--- config.mk ---
export PLATFORM = asap7
export DESIGN_NAME = regfile_wport_arbiter
export DESIGN_NICKNAME = d
export VERILOG_FILES = /design/src/rtl/regfile_wport_arbiter_pkg.sv /design/src/rtl/wport_pending_fifo.sv /design/src/rtl/regfile_wport_arbiter.sv
export SDC_FILE = /design/constraint.sdc
export NUM_CORES = 1
export LEC_CHECK = 0
export BUFFER_PORTS_ARGS = -buffer_cell BUFx3_ASAP7_75t_R
export CORE_UTILIZATION = 40
export CORNER = TC
export CTS_BUF_LIST = BUFx8_ASAP7_75t_R
export DETAILED_ROUTE_END_ITERATION = 10
export HOLD_SLACK_MARGIN = 10.0
export PLACE_DENSITY = 0.66
export SLEW_MARGIN = 10
export SYNTH_ARGS = -nofsm -noshare
export SYNTH_HDL_FRONTEND = slang
export SYNTH_HIERARCHICAL = 1
export SYNTH_MINIMUM_KEEP_SIZE = 0
export SYNTH_SLANG_ARGS = --single-unit
--- constraint.sdc ---
# times in ps, capacitances in fF
create_clock -name i_clk -period 350 [get_ports i_clk]
set_input_delay 87.5 -clock i_clk [delete_from_list [all_inputs] [get_ports i_clk]]
set_output_delay 87.5 -clock i_clk [all_outputs]
set_load 2 [all_outputs]
--- src/rtl/regfile_wport_arbiter_pkg.sv ---
// Shared widths, the hard-wired zero register and the write-port grant encoding
// for the register-file write-port arbiter.
package regfile_wport_arbiter_pkg;

  localparam int unsigned DATA_W = 32;
  localparam int unsigned ADDR_W = 5;

  localparam logic [ADDR_W-1:0] REG_ZERO = '0;

  typedef enum logic [1:0] {
    GntNone,
    GntWb,
    GntDrain,
    GntBypass
  } wport_gnt_e;

endpackage

--- src/rtl/wport_pending_fifo.sv ---
// Circular buffer of pending long-latency writes with per-entry live bits,
// broadcast kill-by-address and two address-match (CAM) query outputs.
module wport_pending_fifo
  import regfile_wport_arbiter_pkg::*;
#(
  parameter int unsigned DEPTH = 2
) (
  input  logic              i_clk,
  input  logic              i_rst,
  input  logic              i_push,
  input  logic [ADDR_W-1:0] i_push_wa,
  input  logic [DATA_W-1:0] i_push_wd,
  input  logic              i_push_live,
  input  logic              i_pop,
  input  logic              i_kill,
  input  logic [ADDR_W-1:0] i_kill_wa,
  input  logic [ADDR_W-1:0] i_q_rs,
  input  logic [ADDR_W-1:0] i_q_rt,
  output logic              o_empty,
  output logic              o_full,
  output logic              o_head_live,
  output logic [ADDR_W-1:0] o_head_wa,
  output logic [DATA_W-1:0] o_head_wd,
  output logic              o_match_rs,
  output logic              o_match_rt
);

  localparam int unsigned PTR_W = (DEPTH > 1) ? $clog2(DEPTH) : 1;
  localparam int unsigned CNT_W = $clog2(DEPTH) + 1;

  logic [ADDR_W-1:0] r_wa [DEPTH];
  logic [DATA_W-1:0] r_wd [DEPTH];
  logic [DEPTH-1:0]  r_live;
  logic [PTR_W-1:0]  r_rd_ptr;
  logic [PTR_W-1:0]  r_wr_ptr;
  logic [CNT_W-1:0]  r_count;
  logic [DEPTH-1:0]  w_live_d;

  // Popped slots drop their live bit so live always implies occupied.
  always_comb begin
    w_live_d = r_live;
    for (int i = 0; i < DEPTH; i++) begin
      if (i_kill && (r_wa[i] == i_kill_wa)) w_live_d[i] = 1'b0;
    end
    if (i_pop)  w_live_d[r_rd_ptr] = 1'b0;
    if (i_push) w_live_d[r_wr_ptr] = i_push_live;
  end

  always_ff @(posedge i_clk) begin
    if (i_rst) begin
      r_live   <= '0;
      r_rd_ptr <= '0;
      r_wr_ptr <= '0;
      r_count  <= '0;
    end else begin
      r_live <= w_live_d;
      if (i_push) r_wr_ptr <= r_wr_ptr + 1'b1;
      if (i_pop)  r_rd_ptr <= r_rd_ptr + 1'b1;
      r_count <= r_count + CNT_W'(i_push) - CNT_W'(i_pop);
    end
  end

  always_ff @(posedge i_clk) begin
    if (i_push) begin
      r_wa[r_wr_ptr] <= i_push_wa;
      r_wd[r_wr_ptr] <= i_push_wd;
    end
  end

  always_comb begin
    o_match_rs = 1'b0;
    o_match_rt = 1'b0;
    for (int i = 0; i < DEPTH; i++) begin
      if (r_live[i] && (r_wa[i] == i_q_rs) && (i_q_rs != REG_ZERO)) o_match_rs = 1'b1;
      if (r_live[i] && (r_wa[i] == i_q_rt) && (i_q_rt != REG_ZERO)) o_match_rt = 1'b1;
    end
  end

  assign o_empty     = (r_count == '0);
  assign o_full      = (r_count == CNT_W'(DEPTH));
  assign o_head_live = r_live[r_rd_ptr];
  assign o_head_wa   = r_wa[r_rd_ptr];
  assign o_head_wd   = r_wd[r_rd_ptr];

endmodule

--- src/rtl/regfile_wport_arbiter.sv ---
// Shares the register-file write port between writeback (always first) and a
// queue of long-latency results drained into idle cycles, with starvation stall.
module regfile_wport_arbiter
  import regfile_wport_arbiter_pkg::*;
#(
  parameter int unsigned DEPTH      = 2,
  parameter int unsigned STARVE_MAX = 4
) (
  input  logic        i_clk,
  input  logic        i_rst,
  input  logic        i_wb_we,
  input  logic [4:0]  i_wb_wa,
  input  logic [31:0] i_wb_wd,
  input  logic        i_ll_valid,
  input  logic [4:0]  i_ll_wa,
  input  logic [31:0] i_ll_wd,
  output logic        o_ll_ready,
  input  logic [4:0]  i_q_rs,
  input  logic [4:0]  i_q_rt,
  output logic        o_pend_rs,
  output logic        o_pend_rt,
  output logic        o_stall_req,
  output logic        o_we,
  output logic [4:0]  o_wa,
  output logic [31:0] o_wd
);

  localparam int unsigned STV_W = $clog2(STARVE_MAX + 1);

  wport_gnt_e        w_gnt;
  logic              w_wb_req;
  logic              w_ll_req;
  logic              w_empty;
  logic              w_full;
  logic              w_head_live;
  logic [ADDR_W-1:0] w_head_wa;
  logic [DATA_W-1:0] w_head_wd;
  logic              w_push;
  logic              w_push_live;
  logic [STV_W-1:0]  r_starve_cnt;
  logic [STV_W-1:0]  w_starve_cnt_d;
  logic              r_stall_req;
  logic              w_stall_req_d;

  // Register zero is never a write target on either path.
  assign w_wb_req = i_wb_we && (i_wb_wa != REG_ZERO);
  assign w_ll_req = i_ll_valid && (i_ll_wa != REG_ZERO);

  always_comb begin
    w_gnt = GntNone;
    if (!i_rst) begin
      if (w_wb_req)      w_gnt = GntWb;
      else if (!w_empty) w_gnt = GntDrain;
      else if (w_ll_req) w_gnt = GntBypass;
    end
  end

  always_comb begin
    o_we = 1'b0;
    o_wa = REG_ZERO;
    o_wd = '0;
    unique case (w_gnt)
      GntWb: begin
        o_we = 1'b1;
        o_wa = i_wb_wa;
        o_wd = i_wb_wd;
      end
      GntDrain: begin
        if (w_head_live) begin
          o_we = 1'b1;
          o_wa = w_head_wa;
          o_wd = w_head_wd;
        end
      end
      GntBypass: begin
        o_we = 1'b1;
        o_wa = i_ll_wa;
        o_wd = i_ll_wd;
      end
      GntNone: ;
    endcase
  end

  // A same-cycle WB to the same register is younger, so the entry is born dead.
  assign o_ll_ready  = !i_rst && !w_full;
  assign w_push      = o_ll_ready && w_ll_req && (w_gnt != GntBypass);
  assign w_push_live = !((w_gnt == GntWb) && (i_ll_wa == i_wb_wa));

  always_comb begin
    w_starve_cnt_d = '0;
    w_stall_req_d  = 1'b0;
    if (!w_empty && (w_gnt == GntWb)) begin
      if (r_starve_cnt == STV_W'(STARVE_MAX - 1)) w_stall_req_d = 1'b1;
      else                                        w_starve_cnt_d = r_starve_cnt + 1'b1;
    end
  end

  always_ff @(posedge i_clk) begin
    if (i_rst) begin
      r_starve_cnt <= '0;
      r_stall_req  <= 1'b0;
    end else begin
      r_starve_cnt <= w_starve_cnt_d;
      r_stall_req  <= w_stall_req_d;
    end
  end

  assign o_stall_req = r_stall_req;

  wport_pending_fifo #(
    .DEPTH(DEPTH)
  ) u_pending_fifo (
    .i_clk      (i_clk),
    .i_rst      (i_rst),
    .i_push     (w_push),
    .i_push_wa  (i_ll_wa),
    .i_push_wd  (i_ll_wd),
    .i_push_live(w_push_live),
    .i_pop      (w_gnt == GntDrain),
    .i_kill     (w_gnt == GntWb),
    .i_kill_wa  (i_wb_wa),
    .i_q_rs     (i_q_rs),
    .i_q_rt     (i_q_rt),
    .o_empty    (w_empty),
    .o_full     (w_full),
    .o_head_live(w_head_live),
    .o_head_wa  (w_head_wa),
    .o_head_wd  (w_head_wd),
    .o_match_rs (o_pend_rs),
    .o_match_rt (o_pend_rt)
  );

endmodule

## Word level (Yosys, flattened, before mapping)

Memory sizes are Yosys's and may differ from the RTL's. A register that Yosys moved wholly into a read port is not among the register bits.
Index checks and enable logic that the tools add are counted.

- Memories kept: 2
- Logic and storage cells: 96
- Input port bits: 88
- RAM bits: 74
- Output and inout bits: 42
- Register bits after elaboration: 10

- $add $sub $neg: 5
- $lt $le $gt $ge: 4
- Bitwise operators: 3
- Reduce and logical (&&, ||, !) cells: 31
- Equality and inequality tests: 13
- Multiplexer cells: 32

Memory list:

| name | words | bits a word | read ports | clocked after memory_dff | wr ports | RTL line | source |
|---|---|---|---|---|---|---|---|
| u_pending_fifo.r_wd | 2 | 32 | 1 | 1 | 1 | wport_pending_fifo.sv:32 | `logic [DATA_W-1:0] r_wd [DEPTH];` |
| u_pending_fifo.r_wa | 2 | 5 | 3 | 1 | 1 | wport_pending_fifo.sv:31 | `logic [ADDR_W-1:0] r_wa [DEPTH];` |

Operators by type and width:

| operator | number |
|---|---|
| 32-bit case mux with 3 select lines | 1 |
| 5-bit equality test | 7 |
| 32-bit two-way mux | 1 |
| 5-bit nonzero test | 4 |
| 1-bit logical AND | 19 |
| 1-bit two-way mux | 18 |
| 5-bit case mux with 3 select lines | 1 |
| 2-bit two-way mux | 6 |
| 2-bit equality test, second input constant | 3 |
| 5-bit two-way mux | 1 |
| 1-bit zero test | 4 |
| 1-bit by 2-bit < comparator with 1-bit output, second input constant | 2 |
| 2-bit OR reduction | 2 |
| 3-bit by 1-bit adder with 3-bit output, second input constant | 1 |
| 3-bit by 2-bit equality test with 1-bit output, second input constant | 1 |
| 3-bit OR reduction | 1 |
| 1-bit adder, second input constant | 2 |
| 2-bit by 1-bit adder with 2-bit output | 1 |
| 2-bit bitwise AND | 1 |
| 2-bit bitwise mux | 1 |
| 1-bit demux with 1-bit select | 2 |
| 2-bit by 1-bit equality test with 1-bit output, second input constant | 1 |
| 1-bit greater-or-equal comparator, second input constant | 2 |
| 2-bit zero test | 1 |
| other kinds (5) | 5 |

## Logic depth before layout (Yosys ltp)

Gate-level depths: netlist (run 1).

- Depth in word-level cells: 13
- Mapped depth: 12
- Mapped depth without buffers: 10

## By module

Netlist (run 1), hierarchy kept.

By module, submodules not included:

| module | sequential area each (um^2) | instances | area each (um^2) | cells an instance |
|---|---|---|---|---|
| wport_pending_fifo | 23.620 | 1 | 57.941 | 451 |
| regfile_wport_arbiter | 1.166 | 1 | 12.247 | 85 |

## Worst setup path before layout (run 1)

No wires, ideal clock.

- Path type: input port to flip-flop
- From: input i_wb_wa[2]
- To: memory u_pending_fifo.r_wd[1][10]
- Path buffers: 4
- Setup slack: -35.8 ps
- Library setup time: 20.0 ps
- Arrival time: 365.7 ps
- Stages: 10
- Required time: 330.0 ps
- Cells stage by stage: OR5x1 NAND2x1 AND4x1 BUFx2 NOR2x1 BUFx4f NAND2x1 BUFx3 BUFx2 AO21x1

- Word-level cells in the longest chain between the ends: 8

Ends and longest elaborated chain:

| item | RTL line | source |
|---|---|---|
| start, declared | regfile_wport_arbiter.sv:12 | `input logic [4:0] i_wb_wa,` |
| 5-bit nonzero test | regfile_wport_arbiter.sv:46 | `assign w_wb_req = i_wb_we && (i_wb_wa != REG_ZERO);` |
| 1-bit logical AND | regfile_wport_arbiter.sv:46 |  |
| 2-bit two-way mux | regfile_wport_arbiter.sv:52 | `if (w_wb_req) w_gnt = GntWb;` |
| 2-bit two-way mux | regfile_wport_arbiter.sv:51 | `if (!i_rst) begin` |
| 2-bit inequality test | regfile_wport_arbiter.sv:86 | `assign w_push = o_ll_ready && w_ll_req && (w_gnt != GntBypass);` |
| 1-bit logical AND | regfile_wport_arbiter.sv:86 |  |
| named net w_push | regfile_wport_arbiter.sv:38 | `logic w_push;` |
| 1-bit two-way mux | wport_pending_fifo.sv:64 | `if (i_push) begin` |
| 1-bit two-way mux (not written as such) | wport_pending_fifo.sv:66 | `r_wd[r_wr_ptr] <= i_push_wd;` |
| end, declared | wport_pending_fifo.sv:32 |  |

The timed path passes the listed nets, and every way through them passes these cells.

## Worst setup path after layout (run 1)

- From: input i_wb_wa[2]
- To: output o_wa[0]

- Word-level cells in the longest chain between the ends: 6
- Elaborated cells on any way between the ends: 8
- Classes of those cells: 3 x eq/ne; 3 x mux; 2 x reduce/logical

Ends and longest elaborated chain:

| item | RTL line | source |
|---|---|---|
| 5-bit nonzero test (*) | regfile_wport_arbiter.sv:46 |  |
| 1-bit logical AND (*) | regfile_wport_arbiter.sv:46 |  |
| 2-bit two-way mux (*) | regfile_wport_arbiter.sv:52 |  |
| 2-bit two-way mux (*) | regfile_wport_arbiter.sv:51 |  |
| 2-bit equality test / 2-bit by 1-bit equality test with 1-bit output (equally long branches) | regfile_wport_arbiter.sv:62 | `unique case (w_gnt)` |
| 5-bit case mux with 3 select lines (*) | regfile_wport_arbiter.sv:62 |  |
| end, declared | regfile_wport_arbiter.sv:24 | `output logic [4:0] o_wa,` |

Mark *: on every way between the ends. The rest lies on a longest branch, timed or not.

==> metrics.md, run 1 <==
| Metric | Value |
|---|---|
| Top Family by Delay on Critical Path | `simple AND/OR/NAND/NOR gates` |
| Routed Antenna Nets | `0` |
| Vias in the first global route | `5480` |
| Sinks on Clock Net | `85` |
| YS warnings | `33` |
| Layout cell share with drive strength beyond 1 | `between 40% and 50%` |
| Top sig layer | `M5` |
| Fin. Hold Viols | `0` |
| Fin cells | `789` |
| I/O pin count | `130` |
| Flop and latch count out of synthesis | `85` |
| DR WL M3 | `roughly 830 um` |
| XOR/XNOR Fraction of Synth Area | `~7.8%` |
| Worst R2R Setup Slack | `around 45 ps` |
| # setup viols final | `39` |
| Power Density | `about 13000 nW/um^2` |
| Post-Syn Nets | `624` |
| Largest net degree at the start of global routing | `39` |
| GR Overflow Total | `0` |
| Via/cell ratio | `7.11` |
| Top cell by count, worst path | `BUFx6f` |
| CTS Buf Count | `9` |
| Largest cells by area after synthesis | `DFFHQNx1 (35%), AO222x2 (9.5%), AO21x1 (8.8%), OA21x2 (6.5%), NAND2x1 (6.1%)` |
| FF-to-FF End | `u_pending_fifo/r_live[1]` |
| Sequential area share after synthesis | `35.3%` |
| Insertion delay to the later sink of the worst-skew pair | `approximately 53 ps` |
| Largest family of logic cells by synthesized area | `compound AO/OA/AOI/OAI gates` |
| Combinational fraction of design power | `roughly two fifths` |
| Post-synthesis async set-or-reset flop share | `0%` |
| Setup_tns | `-1706 ps` |
| Setup Crit Path Kind | `input port to output port` |
| Mapped Area | `between 70 and 80 sq um` |
| Die area | `~230 sq um` |
| Slew Viols, Final | `0` |
| CTS tree | `done` |
| Hold Crit Start | `r_starve_cnt[2]` |
| Total number of vias | `5611` |
| Seq pwr share | `between 40% and 50%` |
| Simple-Gate Fraction of Synth Area | `between 20% and 30%` |
| Synth Instances | `536` |
| Max-slew headroom | `between 60% and 70%` |
| M4 WL post-DR | `161 um` |
| Net Sw Frac | `29.5%` |
| Util after Layout | `between 50% and 60%` |
| H-Tree Depth | `3` |
| Die height | `15.2 um` |
| Syn avg cell area | `~0.13 sq um` |
| DP Wirelength | `about 1200 um` |
| Placed Cells | `approximately 770` |
| Final Cell Area | `between 90 and 100 sq um` |
| Critical R2R Launch | `u_pending_fifo/r_count[0]` |
| Reg2reg path depth | `9` |
| CP max-delay cell | `OR5x1` |
| Pre-Repair DR Iteration Count | `4` |
| Top FF cell, synth | `DFFHQNx1` |
| Fmax | `~2.5 GHz` |
| Min-delay worst type | `flop to flop` |
| First-pass GRT wire length | `roughly 2700 um` |
| Net switching power of the design | `342 uW` |
| Leakage power | `between 0.08 and 0.09 uW` |
| RSZ-0062 raised after global routing | `yes` |
| Peak supply drop | `about 3400 uV` |
| # diodes | `0` |
| Worst-path fanout max | `11` |
| Area leader, netlist | `DFFHQNx1` |
| Slowest stage delay, CP | `roughly 58 ps` |
| Num rows | `between 40 and 50` |
| Worst Setup Start Kind | `input port` |
| Final Critical Period | `about 400 ps` |
| Max_cap viols | `0` |
| Hold buffer count at cts | `0` |
| Failing checks | `setup timing` |
| Least-Margin Pin Slew | `around 120 ps` |
| Area fraction of the dominant cell type after synthesis | `35.3%` |
| Pint | `817 uW` |
| Final nets | `just under 800` |
| CP Data Arrival Time | `a little over 300 ps` |
| WL M2 | `roughly 660 um` |
| IO Port Bufs | `about 130` |
| Min setup slack post-route | `-47.9 ps` |
| 1st-iter DRT viols | `around 130` |
| Critical path capture point type | `output port` |
| Data required, critical path | `263 ps` |
| CP startpoint | `i_wb_wa[2]` |
| Layout filler cell count | `just under 900` |
| CTS Buffer Depth | `2` |
| Buf/Inv on CP | `3` |
| Fraction of the cycle the final worst path needs | `114%` |
| Worst-path clk slew | `about 18 ps` |
| Routability congestion estimate | `0.535` |
| Compound-Gate Fraction of Synth Area | `a little over a quarter` |
| Routed length per instance | `2.16 um` |
| Status | `finished with violations` |
| Initial core utilization | `about two fifths` |
| Residual DRC | `0` |
| Most common library cells after synthesis | `DFFHQNx1 (85), AO21x1 (71), INVx1 (49), NAND2x1 (49)` |
| Root buffer selected by CTS | `BUFx8` |
| Adder-Cell Fraction of Synth Area | `0%` |
| Distinct cells, synth | `34` |
| Synth-to-Final Area Change | `28.9%` |
| Final setup skew | `about 2.6 ps` |
| CP Depth | `7` |
| Clock network fraction of total power | `17.6%` |
| Setup WS pre-CTS | `-59.6 ps` |
| Most frequent cell after synthesis | `DFFHQNx1` |
| Area of the core | `171 sq um` |
| Critical Path Sink | `o_wa[0]` |
| Worst-path cell chain | `BUFx12f, OR5x1, NAND2x1, AND4x2, BUFx6f, AO222x2, BUFx6f` |
| Total GRT Usage | `8.92%` |
| Die X | `15.2 um` |
| Placed inst area | `roughly 85 sq um` |
| Drt total wl | `1700 um` |
-- state kept, by name (all words and copies together), names as in the netlist, named ones only --
register	flops
u_pending_fifo/r_wd	64
u_pending_fifo/r_wa	10
r_starve_cnt	3
u_pending_fifo/r_count	2
u_pending_fifo/r_live	2
o_stall_req	1
u_pending_fifo/r_rd_ptr	1
u_pending_fifo/r_wr_ptr	1
-- stage by stage --
stage	hold WS [ps]	total power [uW]
after global placement	54.4	927
after detailed placement	55.0	934
after global routing	52.7	1200
after floorplan	52.9	848
final	54.3	1160
after CTS	53.8	1150
-- layout by cell type (no fill, tap or decap), types with 2 or more instances in the layout --
cell and instances:
BUFx3 132, DFFHQNx1 83, AO21x1 71, BUFx6f 53
INVx1 51, NAND2x1 49, AND3x1 45, OA21x2 45
AO222x2 38, NOR2x1 37, XNOR2x2 17, XOR2x2 14
BUFx8 10, AND2x2 6, OR5x1 4, OR4x1 3
AOI211x1 3, AND4x1 3, XNOR2x1 3, AND4x2 2
NOR2x2 2, AND5x1 2, INVx3 2, OR3x1 2
AOI21x1 2, DFFHQNx2 2
-- final cells by class --
type	count	area, sq um	area share, %
Sequential cell	85	24.8	27.4
Timing Repair Buffer	186	19.5	21.6
Clock buffer	10	1.75	1.93
Clock inverter	5	0.350	0.387
Inverter	49	2.14	2.37
Tap cell	96	2.80	3.09
Multi-Input combinational cell	358	39.1	43.2
-- worst min-delay path by stage --
| stage | end | cells past startpoint | slack, ps |
|---|---|---|---|
| after floorplan | o_stall_req | 1 | 53 |
| after CTS | u_pending_fifo/r_wd[0][26] | 2 | 54 |
| after detailed placement | o_stall_req | 1 | 55 |
| final | o_stall_req | 1 | 54 |
| after global routing | u_pending_fifo/r_wd[0][1] | 2 | 53 |
| after global placement | o_stall_req | 1 | 54 |
-- cells by family after synthesis --
group                     Yosys count
buffers and inverters              93
xor gates and xnor gates           34
AOI/OAI and AO/OA                 166
and+or+nand+nor                   158
DFF                                85
-- power groups by stage --
stage	Combinational [uW]	Clock [uW]	Sequential, uW
floorplan	342	0	506
global placement	415	0	512
detailed placement	421	0	513
CTS	449	205	498
global route	478	216	502
finish	458	204	497
-- routing by layer --
layer	GRT usage, %	up-vias
M7	0	-
M6	0	0
M5	2.45	0
M4	2.58	65
M3	18.3	356
M2	19.9	2995
M1	-	2195
-- repair_timing --
action | in CTS | in global routing
pin swaps | 6 | 2
endpoints found under the hold margin | 0 | 0
resized for setup | 32 | 19
setup endpoints to repair | 40 | 46
setup buffers | 7 | 1
gates cloned | 1 | 0
Note: power is estimated with default switching activity, not from simulation.
==> inputs of run 2 (changes only) <==
Settings changed: CELL_PAD_IN_SITES_DETAIL_PLACEMENT set to 1, CELL_PAD_IN_SITES_GLOBAL_PLACEMENT set to 2, CORE_UTILIZATION 40 to 32, PLACE_DENSITY 0.66 to not set, PLACE_DENSITY_LB_ADDON set to 0.1.
==> metrics.md, run 2 (synthesis results as in run 1) <==
| Metric | Value |
|---|---|
| Net switching power of the design | `351 uW (+2.4%)` |
| Slew Viols, Final | `0 (unchanged)` |
| Util after Layout | `42.3% (-11 points)` |
| # diodes | `0 (unchanged)` |
| Most common cell after layout, fill and taps aside | `BUFx3` |
| Final total power | `1180 uW (+1.4%)` |
| Pre-Repair DR Iteration Count | `4 (unchanged)` |
| Data required, critical path | `263 ps (about the same)` |
| CP Data Arrival Time | `310 ps (about the same)` |
| Synth-to-Final Area Change | `29.5%` |
| Max_cap viols | `0 (unchanged)` |
| Final Critical Period | `397 ps (-0.923 ps)` |
| Status | `finished with violations` |
| Max reg flops | `64 (unchanged)` |
| Layout filler cell count | `1344 (+51%)` |
| Total GRT Usage | `7.91% (-1.0 points)` |
| 1st-iter DRT viols | `134 (+4.7%)` |
| Worst-path fanout max | `18 (+7)` |
| # setup viols final | `39 (unchanged)` |
| Setup Crit Path Kind | `input port to output port` |
| Pint | `825 uW (+1.0%)` |
| Hold buffer count at cts | `0 (unchanged)` |
| Die area | `283 sq um (+22%)` |
| Fmax | `2.52 GHz (+0.23%)` |
| First-pass GRT wire length | `2820 um (+5.9%)` |
| Routed Antenna Nets | `0 (unchanged)` |
| Initial core utilization | `32.7% (-8.4 points)` |
| RSZ-0062 raised after global routing | `yes` |
| M4 WL post-DR | `97 um (-40%)` |
| Worst Setup Start Kind | `input port` |
| Clock network fraction of total power | `19.5% (+1.9 points)` |
| Leakage power | `0.0864 uW (-0.74%)` |
| IO Port Bufs | `129 (unchanged)` |
| H-Tree Depth | `3 (unchanged)` |
| DP Wirelength | `1350 um (+8.7%)` |
| Vias in the first global route | `5415 (-1.2%)` |
| Failing checks | `setup timing` |
| Residual DRC | `0 (unchanged)` |
| Fin cells | `802 (+1.6%)` |
| GR Overflow Total | `0 (unchanged)` |
| Worst-path clk slew | `19 ps (+2 ps)` |
| Top flop regs | `u_pending_fifo/r_wd (64), u_pending_fifo/r_wa (10), r_starve_cnt (3)` |
| Num rows | `54 (+13%)` |
| Placed Cells | `775 (+1.3%)` |
| Area of the core | `215 sq um (+26%)` |
| Routed length per instance | `2.27 um (+5.3%)` |
| Final nets | `777 (unchanged)` |
| CTS Buf Count | `9 (unchanged)` |
| Max-slew headroom | `64.7% (+1.1 points)` |
| CTS tree | `done` |
| Placed inst area | `85.4 sq um (+0.34%)` |
| Power Density | `12900 nW/um^2 (+0.98%)` |
| Net Sw Frac | `29.8% (+0.28 points)` |
| CTS Buffer Depth | `2 (unchanged)` |
| Sinks on Clock Net | `85 (unchanged)` |
| Min-delay worst type | `input port to flop` |
| Drt total wl | `1820 um (+7.0%)` |
| I/O pin count | `130 (unchanged)` |
| Final setup skew | `3.47 ps (+0.826 ps)` |
| Commonest non-fill, non-tap cells in the layout | `BUFx3 (141), DFFHQNx1 (83), AO21x1 (71)` |
| Largest net degree at the start of global routing | `39 (unchanged)` |
| Seq pwr share | `42.3% (-0.6 points)` |
| Via/cell ratio | `6.75 (-5.1%)` |
| Least-Margin Pin Slew | `113 ps (-3.45 ps)` |
| Die X | `16.8 um (+10%)` |
| Root buffer selected by CTS | `BUFx8` |
| Critical path capture point type | `output port` |
| WL M2 | `773 um (+17%)` |
| Final Cell Area | `90.9 sq um (+0.42%)` |
| Routability congestion estimate | `0.533 (-0.50%)` |
| Layout cell share with drive strength beyond 1 | `48.0% (+0.36 points)` |
| Total number of vias | `5414 (-3.5%)` |
| Fin. Hold Viols | `0 (unchanged)` |
| Peak supply drop | `2690 uV (-20%)` |
| Min setup slack post-route | `-47.0 ps (+0.923 ps)` |
| Fraction of the cycle the final worst path needs | `113% (-0.26 points)` |
| Die height | `16.8 um (+10%)` |
| DR WL M3 | `886 um (+7.4%)` |
| Setup_tns | `-1661 ps (+45.6 ps)` |
| Most flops, register | `u_pending_fifo/r_wd` |
| Combinational fraction of design power | `38.2% (-1.3 points)` |
| Insertion delay to the later sink of the worst-skew pair | `55 ps (+2 ps)` |
## run 2: cell count changes in the layout (fill, tap and decap cells not counted), sizes merged
cell | previous run | this run
INV | 54 | 53
BUF | 196 | 197
CKINVDC | 0 | 1
## run 2: area by class of cell
cell class	instances	area, sq um	share of cell area (%)
multi-input cells	358	39.1	43.0
flip-flops and latches	85	24.8	27.3
repair buffers	186	19.0	20.9
well taps	108	3.15	3.47
inverters	49	2.14	2.36
clock buffers	11	1.92	2.12
clock inverters	5	0.714	0.786
## run 2: path summary, 6_finish.rpt
path                            cells past startpoint  slack [ps]                         end                       from
worst min-delay path                                2          52  u_pending_fifo/r_wd[0][29]                i_ll_wd[29]
worst max register to register                      8          38    u_pending_fifo/r_live[0]  u_pending_fifo/r_count[0]
worst min register to register                      1          55                 o_stall_req            r_starve_cnt[2]
worst max-delay path                                7         -47                    o_wd[15]                 i_wb_wa[1]
## run 2: power groups by stage
| stage | sequential (uW) | clock, uW | combinational [uW] |
|---|---|---|---|
| detailed placement | 512 | 0 | 425 |
| finish | 497 | 230 | 449 |
| global route | 502 | 243 | 472 |
| global placement | 511 | 0 | 421 |
| CTS | 498 | 234 | 445 |
| floorplan | 506 | 0 | 342 |
## run 2: per-layer routing
metal  part of all wire [%]  track usage [%]
M2                       42             17.8
M3                       49             16.0
M4                      5.3             2.21
M5                      3.5             2.43
M6                        0                0
M7                        0                0
## run 2: worst max-delay path: stages
cell and delay [ps]:
BUFx12f 13, OR5x1 57, NAND2x1 23, AND4x2 48, BUFx6f 30, AO222x2 29, BUFx6f 17
## run 2: per-stage QoR
stage / setup WS, ps / hold slack (ps)
6_report: -47.0 / 51.7
5_1_grt: -52.5 / 48.0
4_1_cts: -46.3 / 50.3
3_5_place_dp: -64.4 / 55.0
3_3_place_gp: -57.4 / 54.4
2_1_floorplan: -22.3 / 52.9
## run 2: repair_timing
action,4_1_cts,5_1_grt
cloned,2,0
endpoints found under the setup margin,40,40
pin swaps,6,5
resized for setup,25,17
setup buffers,7,2
==> inputs of run 3 (changes only) <==
Settings changed: CORE_MARGIN set to 1.5.
==> metrics.md, run 3 (synthesis results as in run 1) <==
| Metric | Value |
|---|---|
| Worst hold slack | `53.3 ps (+1.51 ps)` |
| DP Wirelength | `1410 um (+4.5%)` |
| Top flop regs | `u_pending_fifo/r_wd (64), u_pending_fifo/r_wa (10), r_starve_cnt (3)` |
| Residual DRC | `0 (unchanged)` |
| # setup viols final | `40 (+2.6%)` |
| Area of the core | `216 sq um (+0.37%)` |
| Final setup skew | `3.89 ps (+0.423 ps)` |
| Failing checks | `setup timing` |
| Routed Antenna Nets | `0 (unchanged)` |
| Layout cell share with drive strength beyond 1 | `47.9% (-0.069 points)` |
| Most flops, register | `u_pending_fifo/r_wd` |
| Util after Layout | `42.3% (+0.062 points)` |
| Data required, critical path | `263 ps (about the same)` |
| H-Tree Depth | `3 (unchanged)` |
| CTS tree | `done` |
| Initial core utilization | `32.5% (-0.12 points)` |
| GR Overflow Total | `0 (unchanged)` |
| Fin. Hold Viols | `0 (unchanged)` |
| Pre-Repair DR Iteration Count | `4 (unchanged)` |
| Worst-path fanout max | `20 (+2)` |
| Hold buffer count at cts | `0 (unchanged)` |
| Routability congestion estimate | `0.522 (-2.0%)` |
| Fmax | `2.49 GHz (-1.0%)` |
| Routed length per instance | `2.31 um (+1.6%)` |
| Insertion delay to the later sink of the worst-skew pair | `55 ps (about the same)` |
| Least-Margin Pin Slew | `127 ps (+13.9 ps)` |
| Setup Crit Path Kind | `input port to output port` |
| CTS Buffer Depth | `2 (unchanged)` |
| # diodes | `0 (unchanged)` |
| Die area | `317 sq um (+12%)` |
| Leakage power | `0.0879 uW (+1.7%)` |
| Critical path capture point type | `output port` |
| Via/cell ratio | `6.81 (+0.87%)` |
| I/O pin count | `130 (unchanged)` |
| Min-delay worst type | `input port to flop` |
| Total number of vias | `5468 (+1.0%)` |
| 1st-iter DRT viols | `110 (-18%)` |
| Final Critical Period | `401 ps (+4.13 ps)` |
| Vias in the first global route | `5455 (+0.74%)` |
| Sinks on Clock Net | `85 (unchanged)` |
| Max-slew headroom | `60.3% (-4.3 points)` |
| Final nets | `778 (+0.13%)` |
| Die X | `17.8 um (+5.9%)` |
| Max_cap viols | `0 (unchanged)` |
| Peak supply drop | `3030 uV (+13%)` |
| CP Data Arrival Time | `314 ps (+4 ps)` |
| Die height | `17.8 um (+5.9%)` |
| CTS Buf Count | `9 (unchanged)` |
| Worst Setup Start Kind | `input port` |
| Largest net degree at the start of global routing | `59 (+51%)` |
| Commonest non-fill, non-tap cells in the layout | `BUFx3 (131), DFFHQNx1 (82), AO21x1 (71)` |
| Max reg flops | `64 (unchanged)` |
| Fraction of the cycle the final worst path needs | `115% (+1.2 points)` |
| Final total power | `1170 uW (about the same)` |
| First-pass GRT wire length | `2900 um (+2.9%)` |
| IO Port Bufs | `129 (unchanged)` |
| Min setup slack post-route | `-51.1 ps (-4.13 ps)` |
| Slew Viols, Final | `0 (unchanged)` |
| Num rows | `54 (unchanged)` |
| Power Density | `12900 nW/um^2 (-0.58%)` |
| Drt total wl | `1850 um (+1.8%)` |
| Total GRT Usage | `7.03% (-0.88 points)` |
| Status | `finished with violations` |
| Synth-to-Final Area Change | `30.1%` |
| RSZ-0062 raised after global routing | `yes` |
| Most common cell after layout, fill and taps aside | `BUFx3` |
| Root buffer selected by CTS | `BUFx8` |
| Worst-path clk slew | `19 ps (about the same)` |
==> run 3: timing repair <==
item	4_1_cts	5_1_grt
setup buffers	7	1
pin swaps	5	4
gates resized for setup	50	1
endpoints found under the setup margin	40	44
==> run 3: critical path: stages <==
cell	delay, ps
BUFx12f	13
OR5x1	57
NAND2x1	23
AND4x1	42
BUFx6f	28
AO222x2	36
BUFx6f	17
==> run 3: layer usage <==
layer | wire length [um] | global-route usage [%] | up-vias
M7 | 0 | 0 | -
M6 | 0 | 0 | 0
M5 | 71 | 2.20 | 0
M4 | 141 | 2.48 | 69
M3 | 860 | 13.8 | 282
M2 | 780 | 15.8 | 2919
M1 | - | - | 2198
==> run 3: area by class of cell <==
type | instances | area [sq um]
Clock buffer | 11 | 1.92
Tap cell | 108 | 3.15
Timing Repair Buffer | 187 | 19.9
Fill cell | 1339 | 124
Clock inverter | 5 | 0.408
Multi-Input combinational cell | 358 | 39.0
Inverter | 49 | 2.14
Sequential cell | 85 | 24.8
==> run 3: final timing paths <==
kind / start / endpoint / slack, ps / cells after the start
worst min register to register: r_starve_cnt[2] / o_stall_req / 56 / 1
worst min-delay path: i_ll_wd[25] / u_pending_fifo/r_wd[0][25] / 53 / 2
worst max register to register: u_pending_fifo/r_count[1] / u_pending_fifo/r_live[1] / 31 / 9
worst max-delay path: i_wb_wa[1] / o_wd[25] / -51 / 7
==> run 3: metrics by stage <==
step,cell area [sq um],setup TNS [ps],worst slack (ps),instances
after floorplan,71.1,-1393,-22.3,536
after CTS,91.1,-1677,-49.2,802
after global placement,85.5,-5696,-53.1,779
final,91.3,-1718,-51.1,803
after detailed placement,85.5,-6171,-59.0,779
after global routing,91.3,-1865,-54.4,803
==> run 3: report_power, final <==
group | total [uW] | internal, uW | switching, uW
combinational | 458 | 273 | 184
sequential | 497 | 443 | 54.0
clock | 221 | 113 | 108
total | 1170 | 829 | 346
